## config.mk

```make
export PLATFORM = ihp-sg13g2
export DESIGN_NAME = load_store_unit
export DESIGN_NICKNAME = d
export VERILOG_FILES = /design/src/rtl/lsu_pkg.sv /design/src/rtl/lsu_lane_align.sv /design/src/rtl/load_store_unit.sv
export SDC_FILE = /design/constraint.sdc
export NUM_CORES = 1
export LEC_CHECK = 0
export BUFFER_PORTS_ARGS = -buffer_cell sg13g2_buf_2
export CORE_ASPECT_RATIO = 2
export CORE_UTILIZATION = 48
export DETAILED_ROUTE_END_ITERATION = 12
export PLACE_DENSITY = 0.79
export REMOVE_ABC_BUFFERS = 1
export SYNTH_ARGS = -nofsm -noshare
export SYNTH_HDL_FRONTEND = slang
export SYNTH_SLANG_ARGS = --single-unit
```

## constraint.sdc

```tcl
create_clock -name clk -period 1.1 [get_ports clk]
set_input_delay 0.055 -clock clk [delete_from_list [all_inputs] [get_ports clk]]
set_output_delay 0.055 -clock clk [all_outputs]
set_load 0.005 [all_outputs]
```

## src/rtl/lsu_pkg.sv

```systemverilog
// Shared definitions for the load/store unit: opcode field layout, size codes,
// FSM state encoding and request-legality helpers.
package lsu_pkg;

    localparam int OP_STORE_BIT    = 3;
    localparam int OP_UNSIGNED_BIT = 2;

    localparam logic [1:0] SIZE_B       = 2'b00;
    localparam logic [1:0] SIZE_H       = 2'b01;
    localparam logic [1:0] SIZE_ILLEGAL = 2'b10;
    localparam logic [1:0] SIZE_W       = 2'b11;

    localparam logic [31:0] DEFAULT_BASE_ADDR   = 32'h1000_1000;
    localparam int          DEFAULT_DEPTH_WORDS = 16;

    typedef enum logic [2:0] {
        ST_IDLE = 3'd0,
        ST_RD   = 3'd1,
        ST_CAP  = 3'd2,
        ST_WR   = 3'd3,
        ST_RESP = 3'd4
    } lsu_state_e;

    function automatic logic op_is_illegal(input logic [3:0] op);
        return (op[1:0] == SIZE_ILLEGAL) || (op[OP_STORE_BIT] && op[OP_UNSIGNED_BIT]);
    endfunction

    function automatic logic addr_is_misaligned(input logic [1:0] size, input logic [1:0] low_addr);
        return ((size == SIZE_H) && low_addr[0]) || ((size == SIZE_W) && (low_addr != 2'b00));
    endfunction

endpackage

```

## src/rtl/lsu_lane_align.sv

```systemverilog
// Big-endian byte/halfword lane handling: extracts and extends load data and
// merges sub-word store data into the previously read word.
module lsu_lane_align
    import lsu_pkg::*;
(
    input  logic [31:0] ld_word,
    input  logic [1:0]  offset,
    input  logic [1:0]  size,
    input  logic        is_unsigned,
    output logic [31:0] ld_data,
    input  logic [31:0] st_old_word,
    input  logic [31:0] st_wdata,
    output logic [31:0] st_merged
);

    logic [4:0]  byte_shift;
    logic [4:0]  half_shift;
    logic [31:0] byte_word;
    logic [31:0] half_word;
    logic [7:0]  ld_byte;
    logic [15:0] ld_half;

    // Offset 0 lives in the most significant lane, so the shift is (3 - offset) lanes.
    always_comb begin
        byte_shift = {~offset, 3'b000};
        half_shift = {~offset[1], 4'b0000};
        byte_word  = ld_word >> byte_shift;
        half_word  = ld_word >> half_shift;
        ld_byte    = byte_word[7:0];
        ld_half    = half_word[15:0];
    end

    always_comb begin
        ld_data = '0;
        case (size)
            SIZE_B:  ld_data = is_unsigned ? {24'b0, ld_byte} : {{24{ld_byte[7]}}, ld_byte};
            SIZE_H:  ld_data = is_unsigned ? {16'b0, ld_half} : {{16{ld_half[15]}}, ld_half};
            SIZE_W:  ld_data = ld_word;
            default: ld_data = '0;
        endcase
    end

    always_comb begin
        st_merged = st_old_word;
        case (size)
            SIZE_B: st_merged = (st_old_word & ~(32'h0000_00FF << byte_shift))
                              | (32'(st_wdata[7:0]) << byte_shift);
            SIZE_H: st_merged = (st_old_word & ~(32'h0000_FFFF << half_shift))
                              | (32'(st_wdata[15:0]) << half_shift);
            SIZE_W: st_merged = st_wdata;
            default: st_merged = st_old_word;
        endcase
    end

endmodule

```

## src/rtl/load_store_unit.sv

```systemverilog
// MEM-stage load/store unit: one request per handshake, word-wide accesses to
// data_memory, read-modify-write for sub-word stores, error rejection up front.
module load_store_unit
    import lsu_pkg::*;
#(
    parameter logic [31:0] BASE_ADDR   = DEFAULT_BASE_ADDR,
    parameter int          DEPTH_WORDS = DEFAULT_DEPTH_WORDS
) (
    input  logic        clk,
    input  logic        rst_n,
    input  logic        req_valid,
    output logic        req_ready,
    input  logic [3:0]  req_op,
    input  logic [31:0] req_addr,
    input  logic [31:0] req_wdata,
    output logic        resp_valid,
    output logic [31:0] resp_rdata,
    output logic        resp_err,
    output logic [31:0] mem_address,
    output logic [31:0] mem_write_data,
    output logic        mem_read,
    output logic        mem_write,
    input  logic [31:0] mem_read_data
);

    localparam logic [32:0] END_ADDR = {1'b0, BASE_ADDR} + 33'(4 * DEPTH_WORDS);

    lsu_state_e  state_q, state_d;
    logic [3:0]  op_q, op_d;
    logic [31:0] addr_q, addr_d;
    logic [31:0] wdata_q, wdata_d;
    logic [31:0] resp_rdata_q, resp_rdata_d;
    logic        resp_err_q, resp_err_d;

    logic        accept;
    logic        req_store;
    logic        req_illegal;
    logic        req_misaligned;
    logic        req_range_err;
    logic        req_err;
    logic        op_store;
    logic [31:0] ld_data;
    logic [31:0] st_merged;

    assign accept   = req_valid && (state_q == ST_IDLE);
    assign op_store = op_q[OP_STORE_BIT];

    // Range check is done in 33 bits so the top of the window cannot wrap.
    always_comb begin
        req_store      = req_op[OP_STORE_BIT];
        req_illegal    = op_is_illegal(req_op);
        req_misaligned = addr_is_misaligned(req_op[1:0], req_addr[1:0]);
        req_range_err  = ({1'b0, req_addr} < {1'b0, BASE_ADDR}) || ({1'b0, req_addr} >= END_ADDR);
        req_err        = req_illegal || req_misaligned || req_range_err;
    end

    lsu_lane_align u_lane_align (
        .ld_word     (mem_read_data),
        .offset      (addr_q[1:0]),
        .size        (op_q[1:0]),
        .is_unsigned (op_q[OP_UNSIGNED_BIT]),
        .ld_data     (ld_data),
        .st_old_word (mem_read_data),
        .st_wdata    (wdata_q),
        .st_merged   (st_merged)
    );

    always_ff @(posedge clk or negedge rst_n) begin
        if (!rst_n) begin
            state_q      <= ST_IDLE;
            op_q         <= '0;
            addr_q       <= '0;
            wdata_q      <= '0;
            resp_rdata_q <= '0;
            resp_err_q   <= 1'b0;
        end else begin
            state_q      <= state_d;
            op_q         <= op_d;
            addr_q       <= addr_d;
            wdata_q      <= wdata_d;
            resp_rdata_q <= resp_rdata_d;
            resp_err_q   <= resp_err_d;
        end
    end

    always_comb begin
        state_d = state_q;
        case (state_q)
            ST_IDLE: begin
                if (accept) begin
                    if (req_err) begin
                        state_d = ST_RESP;
                    end else if (req_store && (req_op[1:0] == SIZE_W)) begin
                        state_d = ST_WR;
                    end else begin
                        state_d = ST_RD;
                    end
                end
            end
            ST_RD:   state_d = ST_CAP;
            ST_CAP:  state_d = ST_RESP;
            ST_WR:   state_d = ST_RESP;
            ST_RESP: state_d = ST_IDLE;
            default: state_d = ST_IDLE;
        endcase
    end

    // Response registers are only updated on the edge entering RESP, so they hold between responses.
    always_comb begin
        op_d         = op_q;
        addr_d       = addr_q;
        wdata_d      = wdata_q;
        resp_rdata_d = resp_rdata_q;
        resp_err_d   = resp_err_q;
        if (accept) begin
            op_d    = req_op;
            addr_d  = req_addr;
            wdata_d = req_wdata;
            if (req_err) begin
                resp_rdata_d = '0;
                resp_err_d   = 1'b1;
            end
        end
        if (state_q == ST_CAP) begin
            resp_rdata_d = op_store ? '0 : ld_data;
            resp_err_d   = 1'b0;
        end
        if (state_q == ST_WR) begin
            resp_rdata_d = '0;
            resp_err_d   = 1'b0;
        end
    end

    always_comb begin
        req_ready      = (state_q == ST_IDLE);
        resp_valid     = (state_q == ST_RESP);
        mem_read       = (state_q == ST_RD);
        mem_write      = (state_q == ST_WR) || ((state_q == ST_CAP) && op_store);
        mem_address    = {addr_q[31:2], 2'b00};
        mem_write_data = '0;
        if (state_q == ST_WR) begin
            mem_write_data = wdata_q;
        end else if ((state_q == ST_CAP) && op_store) begin
            mem_write_data = st_merged;
        end
        resp_rdata     = resp_rdata_q;
        resp_err       = resp_err_q;
    end

endmodule

```

# Word-level counts from Yosys, hierarchy flattened
# Index checks and enable logic that the tools add are counted.
# op_classes
n_addsub	0
multipliers	0
n_div	0
magnitude_cmp	2
eq_ne	10
shifts	6
mux	19
bitwise_logic	8
n_reduce_logical	19
# op_table
cell	count
32-bit 2-to-1 mux	9
32-bit case mux with 3 select lines	2
32-bit AND	2
32-bit inverter	2
32-bit bitwise OR	2
32-bit by 29-bit >= comparator with 1-bit output, second input constant	1
32-bit by 29-bit less-than comparator with 1-bit output, second input constant	1
16-bit by 5-bit left shift with 32-bit output	1
16-bit by 5-bit left shift with 32-bit output, first input constant	1
8-bit by 5-bit left shift with 32-bit output	1
8-bit by 5-bit left shift with 32-bit output, first input constant	1
32-bit by 5-bit right shift with 16-bit output	1
32-bit by 5-bit right shift with 8-bit output	1
3-bit case mux with 3 select lines	1
2-bit equality test, second input constant	3
3-bit by 2-bit equality test with 1-bit output, second input constant	2
1-bit logical AND	6
1-bit logical OR	6
3-bit 2-to-1 mux	2
3-bit nonzero test	2
2-bit by 1-bit equality test with 1-bit output, second input constant	2
1-bit 2-to-1 mux	4
3-bit by 1-bit equality test with 1-bit output, second input constant	1
3-bit equality test, second input constant	1
other kinds (9)	9
# word_totals
ff_bits	104
latch_bits	0
ramBits	0
mem_bits_ro	0
inputBits	103
mem_count	0

# Longest topological paths before layout
# Gate-level depths: netlist (run 1).
# depth
word_depth	9
depth_mapped	9
depth_no_buf	5

# Modules after synthesis
# From an unflattened synthesis (run 1), not the netlist that was laid out.
# hier_totals
hier_cells	729
area_unflattened_um2	11881.8
# modules_own_cells
module	n_inst	cells_each	area_each_um2	seq_area_each_um2
load_store_unit	1	476	9280.0	5094.8
lsu_lane_align	1	253	2601.8	0.0

# Worst setup path before layout (run 1)
# No wires, ideal clock.
# synth_timing
kind	reg-to-reg
start	register addr_q[1]
end	register resp_rdata_q[15] (netlist: resp_rdata[15])
setup_ps	121
arrival_ps	925
path_slack_ps	54
stages_incl_launch_ff	9
period_less_slack_ps	1046
cell_sequence	dfrbpq_1 > buf_8 > nor2_1 > buf_4 > buf_2 > mux2_1 > a21oi_1 > nand2b_1 > o21ai_1
# synth_via
elab_chain_len	7
word_cells_on_any_way	10
# synth_lines
element	line_no	text
start, declared	load_store_unit.sv:30	logic [31:0] addr_q, addr_d;
start signal, assigned	load_store_unit.sv:79	addr_q <= addr_d;
1-bit inverter or 2-bit inverter (tied branches)	lsu_lane_align.sv:26, lsu_lane_align.sv:25	
32-bit by 5-bit right shift with 16-bit output or 32-bit by 5-bit right shift with 8-bit output (tied branches)	lsu_lane_align.sv:28, lsu_lane_align.sv:27	
32-bit 2-to-1 mux (on tied branches)	lsu_lane_align.sv:37, lsu_lane_align.sv:36	
32-bit case mux with 3 select lines (*)	lsu_lane_align.sv:35	case (size)
32-bit 2-to-1 mux (*)	load_store_unit.sv:125	resp_rdata_d = op_store ? '0 : ld_data;
32-bit 2-to-1 mux (*)	load_store_unit.sv:124	if (state_q == ST_CAP) begin
32-bit 2-to-1 mux (*)	load_store_unit.sv:128	if (state_q == ST_WR) begin
end signal, assigned	load_store_unit.sv:81	resp_rdata_q <= resp_rdata_d;
end, declared	load_store_unit.sv:32	logic [31:0] resp_rdata_q, resp_rdata_d;
# Mark *: on every way between the ends. The rest lies on a longest branch, timed or not.
# A chain may end at the register's enable or synchronous reset.

# Worst setup path in the final report (run 1)
# layout_timing
start	register state_q[0]
end	output mem_write_data[6]
# layout_via
elab_chain_len	4
word_cells_on_any_way	5
# layout_lines
element	line_no	text
start, declared	load_store_unit.sv:28	lsu_state_e state_q, state_d;
start signal, assigned	load_store_unit.sv:77	state_q <= state_d;
3-bit by 2-bit equality test with 1-bit output	load_store_unit.sv:143	end else if ((state_q == ST_CAP) && op_store) begin
1-bit logical AND	load_store_unit.sv:143	
32-bit 2-to-1 mux	load_store_unit.sv:143	
32-bit 2-to-1 mux (*)	load_store_unit.sv:141	if (state_q == ST_WR) begin
end, declared	load_store_unit.sv:20	output logic [31:0] mem_write_data,
# Marked as above.

==> results.py, run 1 <==
metrics = {
    "floorplanning": {
        "design.die.area_mm2": 0.0350,
        "floorplan.io_pins": 204,
        "die_w_um": 141,
        "initial_utilization_pct": 49.3,
        "floorplan.tapcells": 0,
        "design.core.area_mm2": 0.0221,
        "num_rows": 55,
        "floorplan.die.height_um": 248,
    },
    "yosys": {
        "ys.warnings.count": 1,
        "synth_top_cells_by_area": "dfrbpq_1 47%, mux2_1 14%, nand2_1 7.5%",
        "synth_cells": 642,
        "syn_area_per_cell_um2": 16.9,
        "synth.top_cell.area_share_pct": 46.9,
        "synth.cell_area_mm2": 0.0109,
        "synth.largest_area_cell": "dfrbpq_1",
        "synth.lib_cells_used.distinct": 34,
        "synth-seq-cells": 104,
        "synth-seq-area-share_pct": 46.9,
        "synth_top_flop_cell": "dfrbpq_1",
    },
    "global_routing": {
        "total_global_route_track_usage_pct": 12.1,
        "grtUsagemetal3_pct": 16.0,
        "grt_util_metal2_pct": 32.7,
        "grt.busiest_layer": "Metal2",
        "first_global_vias": 6016,
        "grt_remaining_overflow": 0,
        "grt_antenna_before_repair": 0,
        "wire_length_of_the_first_global_routing_pass_um": 46100,
        "grtUsagemetal4_pct": 1.70,
        "largest_net_degree_at_the_start_of_global_routing": 17,
    },
    "clock_network": {
        "clock-sinks": 104,
        "ctsRootBufferMaster": "buf_8",
        "tritoncts.num_buffers": 17,
        "clk-insertion-delay-late_ps": 310,
        "cts_max_path_buffers": 2,
        "clkSlewWorstSetupHoldPaths_ps": 30,
        "tritoncts": "done",
        "cts-htree-levels": 4,
    },
    "min_path": {
        "worst_hold_path_type": "input port to register",
    },
    "worst_setup_path": {
        "required_ps": 1040,
        "timing_worst_setup_path_type": "register to output pin",
        "arrival_ps": 1470,
        "critPathMaxFanout": 5,
        "critPathCaptureType": "output pin",
        "start_kind": "register",
    },
    "final_layout": {
        "layout.nets": 1120,
        "antenna-diode-count": 0,
        "drive_above_1_share_pct": 39.5,
        "syn_to_final_growth_pct": 51.4,
        "fill_cells": 824,
        "area.sequential_mm2": 0.00511,
        "multi_input_area_mm2": 0.00506,
    },
    "sta": {
        "tns_ps": -14570,
        "max_clock_freq_mhz": 655,
        "hold_viol_final": 0,
        "grt_setup_unrepaired": "true",
        "timing.final.crit_share_pct": 139,
        "report.final.setup_viol": 79,
        "worst_slew_margin_rel_pct": 90.0,
        "hold-worst-slack_ps": 26.0,
        "worst-slew-pin-transition_ps": 251,
        "maxSlewViolCount": 0,
        "layout_min_cycle_time_ps": 1530,
        "finalClockSkew_ps": 12.3,
        "fanout_violations": 1,
        "finalWorstSetupSlack_ps": -427,
    },
    "drt": {
        "post_drt_via_cell_ratio": 6.50,
        "route.vias.total": 6653,
        "post-route-drc-count": 0,
        "drt-initial-drc-count": 606,
        "route.final.wire_length_um": 35600,
        "ant_nets": 0,
        "post_drt_wl_per_cell_um": 34.8,
        "detailedRoute.firstPassIterationCount": 4,
    },
    "outcome": {
        "failing_checks": "fanout limit, setup timing",
        "outcome": "complete, but fails checks",
    },
    "pwr": {
        "pd_cells_mw_per_mm2": 683,
        "total_leakage_power_uw": 0.543,
        "maximum_resistive_drop_on_vdd_mv": 23.8,
    },
    "place": {
        "place.gp.congestion": 0.603,
        "port_buffers": 201,
        "post-dp-hpwl_um": 22900,
    },
    "flow_run": {
        "max_cap_viol_count": 0,
    },
}
## synth_stat cells, types with 4 or more instances
cell / n
a21o_1: 24
a21oi_1: 34
a22oi_1: 31
buf_1: 43
buf_2: 17
buf_4: 13
dfrbpq_1: 104
inv_1: 19
mux2_1: 83
nand2_1: 112
nand2b_1: 20
nand3_1: 4
nor2_1: 8
nor2b_1: 11
nor3_1: 4
o21ai_1: 80
## cell type report
cell class / instances / area share (%)
repair buffers: 436 / 32.5
flip-flops and latches: 104 / 31.1
multi-input cells: 437 / 30.8
clock buffers: 17 / 4.56
inverters: 19 / 0.750
clock inverters: 8 / 0.265
tie cells: 2 / 0.0882
## cell usage in the layout, fill, tap and decap left out, drive strengths merged, types with 4 or more instances in the layout
master / Yosys / final
buf: 79 / 393
nand2: 113 / 113
dfrbpq: 104 / 104
mux2: 84 / 84
o21ai: 80 / 80
dlygate4sd3: 0 / 58
a21oi: 37 / 37
a22oi: 31 / 31
inv: 19 / 27
a21o: 24 / 24
nand2b: 20 / 20
nor2b: 11 / 11
nor2: 10 / 10
nor3: 5 / 5
nor4: 5 / 5
nand3: 4 / 4
## state kept, by name (all words and copies together), names as in the netlist
signal	cells
resp_err	1
wdata_q	32
resp_rdata	32
op_q	4
state_q	3
addr_q	32
## repair_timing
action / CTS / global route
endpoints found under the hold margin: 61 / 0
gates resized for setup: 87 / 108
pin swaps: 21 / 39
hold buffers: 60 / 0
endpoints found under the setup margin: 94 / 128
gates cloned: 0 / 0
setup buffers: 26 / 19
## final timing paths
check / start / end / slack, ps / cells after the start
worst min-delay path: req_addr[21] / addr_q[21] / 30 / 3
worst max-delay path: state_q[0] / mem_write_data[6] / -430 / 10
worst max register to register: addr_q[1] / resp_rdata[8] / -260 / 10
worst min register to register: resp_rdata[11] / resp_rdata[11] / 290 / 2
max in group asynchronous: rst_n / addr_q[9] / 640 / 4
min in group asynchronous: rst_n / wdata_q[2] / 60 / 1
## report_power, final
part | switching, uW | internal [uW]
sequential | 210 | 5510
combinational | 960 | 1200
clock | 1150 | 2200
total | 2320 | 8910
## cells by family (layout without fill, tap and decap cells)
group           count (synthesis)  after routing  share of synthesized area, %
compound gates                173            173                          16.0
flops                         104            104                          46.9
buf+inv                       100            480                          9.15
other cells                     1              2                        0.0668
simple gates                  179            179                          13.5
mux                            85             85                          14.4
## through the flow
stage | utilization, % | cells | worst slack [ps] | power, uW | area, um2
after floorplan | - | 562 | -2140 | 6510 | 9980
after global placement | 60.0 | 904 | -82.0 | 7260 | 13200
after detailed placement | 60.0 | 905 | -190 | 7290 | 13200
after CTS | 70.9 | 1015 | -299 | 10800 | 15600
after global routing | 74.6 | 1023 | -536 | 11500 | 16400
final | 74.6 | 1023 | -427 | 11200 | 16400
## critical path: stages, from the launching register on
cell,delay [ps]
dfrbpq_2,190
nor2_2,80
nand3_1,170
buf_2,140
buf_8,100
nor2_2,80
buf_2,130
buf_2,100
nand2_1,50
o21ai_1,40
buf_2,90
## metal layers
| layer | vias to the layer above | wire, um |
|---|---|---|
| Metal1 | 3032 | - |
| Metal2 | 3083 | 17400 |
| Metal3 | 536 | 13100 |
| Metal4 | 2 | 4990 |
| Metal5 | - | 35 |
Note: power is estimated with default switching activity, not from simulation.
==> inputs of run 2 (changes only) <==
--- a/config.mk
+++ b/config.mk
@@ -11,6 +11,7 @@
 export DETAILED_ROUTE_END_ITERATION = 12
 export PLACE_DENSITY = 0.79
 export REMOVE_ABC_BUFFERS = 1
+export SKIP_LAST_GASP = 1
 export SYNTH_ARGS = -nofsm -noshare
 export SYNTH_HDL_FRONTEND = slang
 export SYNTH_SLANG_ARGS = --single-unit
==> constraint.sdc (replaced) <==
create_clock -name clk -period 1.3 [get_ports clk]
set_input_delay 0.065 -clock clk [delete_from_list [all_inputs] [get_ports clk]]
set_output_delay 0.065 -clock clk [all_outputs]
set_load 0.005 [all_outputs]
==> run 2 against run 1 <==
Net effect:
- clock skew is 8.8 ps lower
- flip-flop and latch count stayed put
- sequential power is 16% lower
- total power is 18% lower
- die area stayed put
- highest routed layer unchanged
- largest power group unchanged
- the flow still finishes with violations (fanout limit, setup timing)
==> results.py, run 2 (synthesis results as in run 1) <==
metrics = {
    "final_layout": {
        "layout.core_utilization_pct": 69.9,
        "drive_above_1_share_pct": 35.2,
        "design_area_mm2": 0.0154,
        "antenna-diode-count": 0,
        "layout.nets": 1087,
        "final_cell_mix": "231 x buf_2, 96 x dfrbpq_1, 91 x nand2_1, 83 x mux2_1, 80 x o21ai_1",
        "syn_to_final_growth_pct": 41.9,
        "fill_cells": 947,
        "layout.cells.most_common": "buf_2",
    },
    "floorplanning": {
        "floorplan.io_pins": 204,
        "initial_utilization_pct": 49.3,
        "floorplan.die.height_um": 248,
        "die_w_um": 141,
        "design.die.area_mm2": 0.0350,
        "design.core.area_mm2": 0.0221,
        "floorplan.tapcells": 0,
        "num_rows": 55,
    },
    "clock_network": {
        "ctsRootBufferMaster": "buf_8",
        "clkSlewWorstSetupHoldPaths_ps": 30,
        "clk-insertion-delay-late_ps": 300,
        "tritoncts.num_buffers": 17,
        "cts-htree-levels": 4,
        "cts_max_path_buffers": 2,
        "clock-sinks": 104,
        "tritoncts": "done",
    },
    "global_routing": {
        "grtUsagemetal3_pct": 16.1,
        "first_global_vias": 6075,
        "total_global_route_track_usage_pct": 12.0,
        "grt_util_metal2_pct": 32.0,
        "grt_remaining_overflow": 0,
        "wire_length_of_the_first_global_routing_pass_um": 45600,
        "grt.busiest_layer": "Metal2",
        "largest_net_degree_at_the_start_of_global_routing": 17,
        "grtUsagemetal4_pct": 1.55,
        "grt_antenna_before_repair": 0,
    },
    "place": {
        "placement.cell_area_mm2": 0.0127,
        "port_buffers": 201,
        "place.gp.congestion": 0.589,
        "post-dp-hpwl_um": 22500,
        "detailedPlace.worstSlack_ps": 10.2,
    },
    "drt": {
        "detailedRoute.firstPassIterationCount": 5,
        "post-route-drc-count": 0,
        "route.final.wire_length_um": 31600,
        "post_drt_via_cell_ratio": 6.25,
        "route.vias.total": 6187,
        "ant_nets": 0,
        "drt-initial-drc-count": 364,
        "post_drt_wl_per_cell_um": 31.9,
    },
    "sta": {
        "grt_setup_unrepaired": "true",
        "layout_min_cycle_time_ps": 1460,
        "worst_slew_margin_rel_pct": 89.7,
        "timing.final.crit_share_pct": 112,
        "finalClockSkew_ps": 3.51,
        "tns_ps": -2560,
        "fanout_violations": 1,
        "maxSlewViolCount": 0,
        "worst-slew-pin-transition_ps": 259,
        "finalWorstSetupSlack_ps": -158,
        "report.final.setup_viol": 32,
        "max_clock_freq_mhz": 686,
        "hold_viol_final": 0,
    },
    "outcome": {
        "failing_checks": "fanout limit, setup timing",
        "outcome": "complete, but fails checks",
    },
    "min_path": {
        "worst_hold_path_type": "input port to register",
    },
    "pwr": {
        "post-layout-total-power_uw": 9230,
        "total_leakage_power_uw": 0.569,
        "maximum_resistive_drop_on_vdd_mv": 8.95,
        "pd_cells_mw_per_mm2": 599,
    },
    "worst_setup_path": {
        "start_kind": "register",
        "arrival_ps": 1390,
        "timing_worst_setup_path_type": "register to output pin",
        "critPathMaxFanout": 8,
        "critPathCaptureType": "output pin",
        "required_ps": 1240,
    },
    "flow_run": {
        "max_cap_viol_count": 0,
    },
}
run 2: cell types whose count changed in the layout (fill, tap and decap cells not counted), moves of 3 or more:
cell	before	now
buf_8	52	18
a21oi_1	1	20
a21oi_2	36	17
dlygate4sd3_1	58	66
buf_16	24	18
buf_4	12	15
run 2: worst paths after layout:
kind,from,endpoint,slack (ps),depth (start not counted)
max,state_q[2],mem_write_data[18],-160,9
min reg2reg,resp_rdata[22],resp_rdata[22],290,2
max in group asynchronous,rst_n,addr_q[16],850,3
min in group asynchronous,rst_n,wdata_q[14],120,2
max reg2reg,state_q[0],addr_q[27],10,7
min,mem_read_data[2],resp_rdata[2],40,4
run 2: cell type report:
type | count | area, um2 | area share, %
repair buffers | 403 | 4420 | 28.7
clock inverters | 8 | 43.5 | 0.282
multi-input cells | 437 | 4980 | 32.3
clock buffers | 17 | 749 | 4.86
tie cells | 2 | 14.5 | 0.0942
inverters | 19 | 105 | 0.683
flip-flops and latches | 104 | 5110 | 33.1
run 2: what timing repair did:
item,in CTS,in global routing
pin swaps,18,27
gates resized for setup,62,56
hold buffers,68,0
endpoints found under the setup margin,33,114
endpoints found under the hold margin,69,0
setup buffers,33,10
run 2: power breakdown:
group	switching, uW	internal (uW)
registers	172	4660
clock network	938	1860
logic	723	874
total	1830	7390
run 2: per-stage QoR:
stage               std cells  hold WS, ps
global route              990         19.9
floorplan                 562          162
detailed placement        863          258
CTS                       989         22.9
global placement          863          253
finish                    990         43.7
run 2: worst max-delay path, stage by stage, from the launching register on:
cell and delay (ps):
dfrbpq_2 190, buf_1 110, nor2b_2 90, nand2_1 120
o21ai_1 100, buf_8 140, buf_16 80, nand2_1 60
o21ai_1 80, buf_2 130
run 2: metal layers:
layer	vias up	routed length [um]
Metal5	-	6
Metal4	8	2880
Metal3	362	12200
Metal2	2851	16600
Metal1	2966	-
==> inputs of run 3 (changes only) <==
--- a/config.mk
+++ b/config.mk
@@ -7,11 +7,12 @@
 export LEC_CHECK = 0
 export BUFFER_PORTS_ARGS = -buffer_cell sg13g2_buf_2
 export CORE_ASPECT_RATIO = 2
-export CORE_UTILIZATION = 48
+export CORE_UTILIZATION = 49
 export DETAILED_ROUTE_END_ITERATION = 12
 export PLACE_DENSITY = 0.79
 export REMOVE_ABC_BUFFERS = 1
 export SKIP_LAST_GASP = 1
 export SYNTH_ARGS = -nofsm -noshare
 export SYNTH_HDL_FRONTEND = slang
+export SYNTH_HIERARCHICAL = 1
 export SYNTH_SLANG_ARGS = --single-unit
==> run 3 against run 2 <==
Net effect:
- the run still ends with fanout limit, setup timing unresolved
- routed wire length rose by 4.6%
- cell count rose by 9.7%
- critical path type unchanged
- synthesized area rose by 9.4%
- highest routed layer unchanged
- clock skew rose by 7.3 ps
==> results.py, run 3 <==
metrics = {
    "pwr": {
        "pd_cells_mw_per_mm2": 587,
        "post-layout-total-power_uw": 9570,
        "intPower_uw": 7540,
        "maximum_resistive_drop_on_vdd_mv": 16.8,
        "p_clk_share_pct": 29.5,
        "power.switching_uw": 2030,
        "total_leakage_power_uw": 0.609,
        "combinational_group_share_of_total_power_pct": 19.8,
        "seqPwrFrac_pct": 50.7,
        "switching_share_pct": 21.2,
    },
    "floorplanning": {
        "design.core.area_mm2": 0.0236,
        "floorplan.tapcells": 0,
        "die_w_um": 145,
        "floorplan.die.height_um": 255,
        "num_rows": 57,
        "floorplan.io_pins": 204,
        "initial_utilization_pct": 50.4,
        "design.die.area_mm2": 0.0370,
    },
    "sta": {
        "max_clock_freq_mhz": 725,
        "report.final.setup_viol": 35,
        "finalWorstSetupSlack_ps": -78.5,
        "timing.final.crit_share_pct": 106,
        "tns_ps": -1260,
        "hold_viol_final": 0,
        "maxSlewViolCount": 0,
        "grt_setup_unrepaired": "true",
        "finalClockSkew_ps": 10.8,
        "worst_slew_margin_rel_pct": 88.3,
        "worst-slew-pin-transition_ps": 294,
        "fanout_violations": 1,
        "layout_min_cycle_time_ps": 1380,
    },
    "final_layout": {
        "instances_no_fill": 1086,
        "drive_above_1_share_pct": 30.8,
        "design_area_mm2": 0.0163,
        "syn_to_final_growth_pct": 37.0,
        "layout.core_utilization_pct": 69.1,
        "final_cell_mix": "230 x buf_2, 114 x a22oi_1, 97 x dfrbpq_1, 92 x buf_1, 85 x mux2_1",
        "layout.cells.most_common": "buf_2",
        "fill_cells": 1056,
        "antenna-diode-count": 0,
        "layout.nets": 1183,
    },
    "yosys": {
        "synth.lib_cells_used.distinct": 34,
        "synth.largest_area_cell": "dfrbpq_1",
        "synth.cells.most_frequent": "114 x a22oi_1, 104 x dfrbpq_1, 85 x mux2_1",
        "syn_area_per_cell_um2": 16.3,
        "synth-seq-cells": 104,
        "synth_cells": 729,
        "synth.top_cell.area_share_pct": 42.9,
        "ys.warnings.count": 4,
        "synth_top_cells_by_area": "dfrbpq_1 43%, mux2_1 13%, a22oi_1 10%",
        "synth.cell_area_mm2": 0.0119,
        "synth_top_flop_cell": "dfrbpq_1",
        "yosys.cell_count.top_type": "a22oi_1",
        "synth-seq-area-share_pct": 42.9,
    },
    "place": {
        "post-dp-hpwl_um": 25000,
        "placement.cell_area_mm2": 0.0136,
        "place.gp.congestion": 0.566,
        "place.detailed.instances": 957,
        "port_buffers": 201,
    },
    "flow_run": {
        "max_cap_viol_count": 0,
    },
    "clock_network": {
        "clk-insertion-delay-late_ps": 300,
        "tritoncts": "done",
        "ctsRootBufferMaster": "buf_8",
        "clock-sinks": 104,
        "cts_max_path_buffers": 2,
        "clkSlewWorstSetupHoldPaths_ps": 30,
        "cts-htree-levels": 4,
        "tritoncts.num_buffers": 17,
    },
    "global_routing": {
        "grt_remaining_overflow": 0,
        "total_global_route_track_usage_pct": 11.8,
        "wire_length_of_the_first_global_routing_pass_um": 49100,
        "grt_antenna_before_repair": 0,
        "first_global_vias": 6796,
        "largest_net_degree_at_the_start_of_global_routing": 17,
    },
    "worst_setup_path": {
        "timing_worst_setup_path_type": "register to output pin",
        "critPathCaptureType": "output pin",
        "critPathMaxFanout": 6,
        "arrival_ps": 1310,
        "required_ps": 1240,
        "start_kind": "register",
    },
    "drt": {
        "metal2_length_um": 17000,
        "drt-initial-drc-count": 618,
        "route.vias.total": 6952,
        "detailedRoute.firstPassIterationCount": 5,
        "detailroute.wirelength.metal3_um": 13400,
        "route.final.wire_length_um": 33100,
        "routed-wl-metal4_um": 2590,
        "top_layer": "Metal5",
        "ant_nets": 0,
        "post_drt_via_cell_ratio": 6.40,
        "post-route-drc-count": 0,
        "post_drt_wl_per_cell_um": 30.5,
    },
    "outcome": {
        "failing_checks": "fanout limit, setup timing",
        "outcome": "complete, but fails checks",
    },
    "min_path": {
        "worst_hold_path_type": "input port to register",
    },
}
-- run 3: changes by cell type after synthesis, moves of 11 or more --
cell,delta
and2_1,+36
a22oi_1,+83
inv_1,+19
a21o_1,-22
o21ai_1,-18
nand2_1,-42
nand3_1,+37
buf_8,+11
a21oi_1,-12
-- run 3: stage by stage --
| step | hold WS [ps] | worst slack, ps |
|---|---|---|
| final | 20.4 | -78.5 |
| after global routing | 8.54 | -183 |
| after CTS | 11.7 | -36.3 |
| after detailed placement | 254 | 32.5 |
| after global placement | 253 | 86.4 |
| after floorplan | 162 | -846 |
-- run 3: final timing paths --
check | start | to | slack, ps | depth (start not counted)
max | addr_q[1] | mem_write_data[21] | -80 | 9
min | req_addr[1] | addr_q[1] | 20 | 2
max reg2reg | addr_q[0] | resp_rdata[17] | -50 | 10
min reg2reg | addr_q[16] | addr_q[16] | 280 | 2
max in group asynchronous | rst_n | addr_q[14] | 780 | 3
min in group asynchronous | rst_n | wdata_q[12] | 50 | 1
-- run 3: metal layers --
| metal | global-route usage [%] | up-vias |
|---|---|---|
| Metal1 | - | 3364 |
| Metal2 | 31.7 | 3199 |
| Metal3 | 16.8 | 375 |
| Metal4 | 0.644 | 14 |
| Metal5 | 0 | - |
-- run 3: kinds of logic (layout without fill, tap and decap cells) --
| kind of cell | count (synthesis) | in the layout | share of synthesized area (%) |
|---|---|---|---|
| AO/OA/AOI/OAI | 208 | 208 | 18.0 |
| AND/OR/NAND/NOR | 197 | 197 | 14.4 |
| buffers and inverters | 133 | 489 | 11.5 |
| flip-flops | 104 | 104 | 42.9 |
| multiplexers | 86 | 86 | 13.1 |
| other | 1 | 2 | 0.0611 |
-- run 3: cell type report --
type / count / area (um2) / share of cell area (%)
clock buffers: 17 / 749 / 4.60
clock inverters: 8 / 43.5 / 0.267
inverters: 39 / 223 / 1.37
multi-input cells: 491 / 5540 / 34.0
flip-flops and latches: 104 / 5110 / 31.4
tie cells: 2 / 14.5 / 0.0891
repair buffers: 425 / 4610 / 28.3
-- run 3: critical path, stage by stage, from the launching register on --
cell	delay (ps)
dfrbpq_2	210
buf_2	120
nor2b_1	180
a21o_2	140
buf_1	90
nand2_1	60
nand2_1	40
a22oi_1	60
inv_1	40
buf_2	70
-- run 3: power by group through the flow --
stage	combinational, uW	clock, uW	sequential (uW)
after floorplan	807	0	4860
after global placement	1410	0	4860
after detailed placement	1430	0	4870
after CTS	1690	2850	4840
after global routing	2020	2980	4880
final	1890	2820	4850
-- run 3: what timing repair did --
item,CTS,global route
setup endpoints to repair,32,64
resized for setup,44,43
pin swaps,19,26
setup buffers,25,13
hold buffers,66,0
hold endpoints to repair,66,0
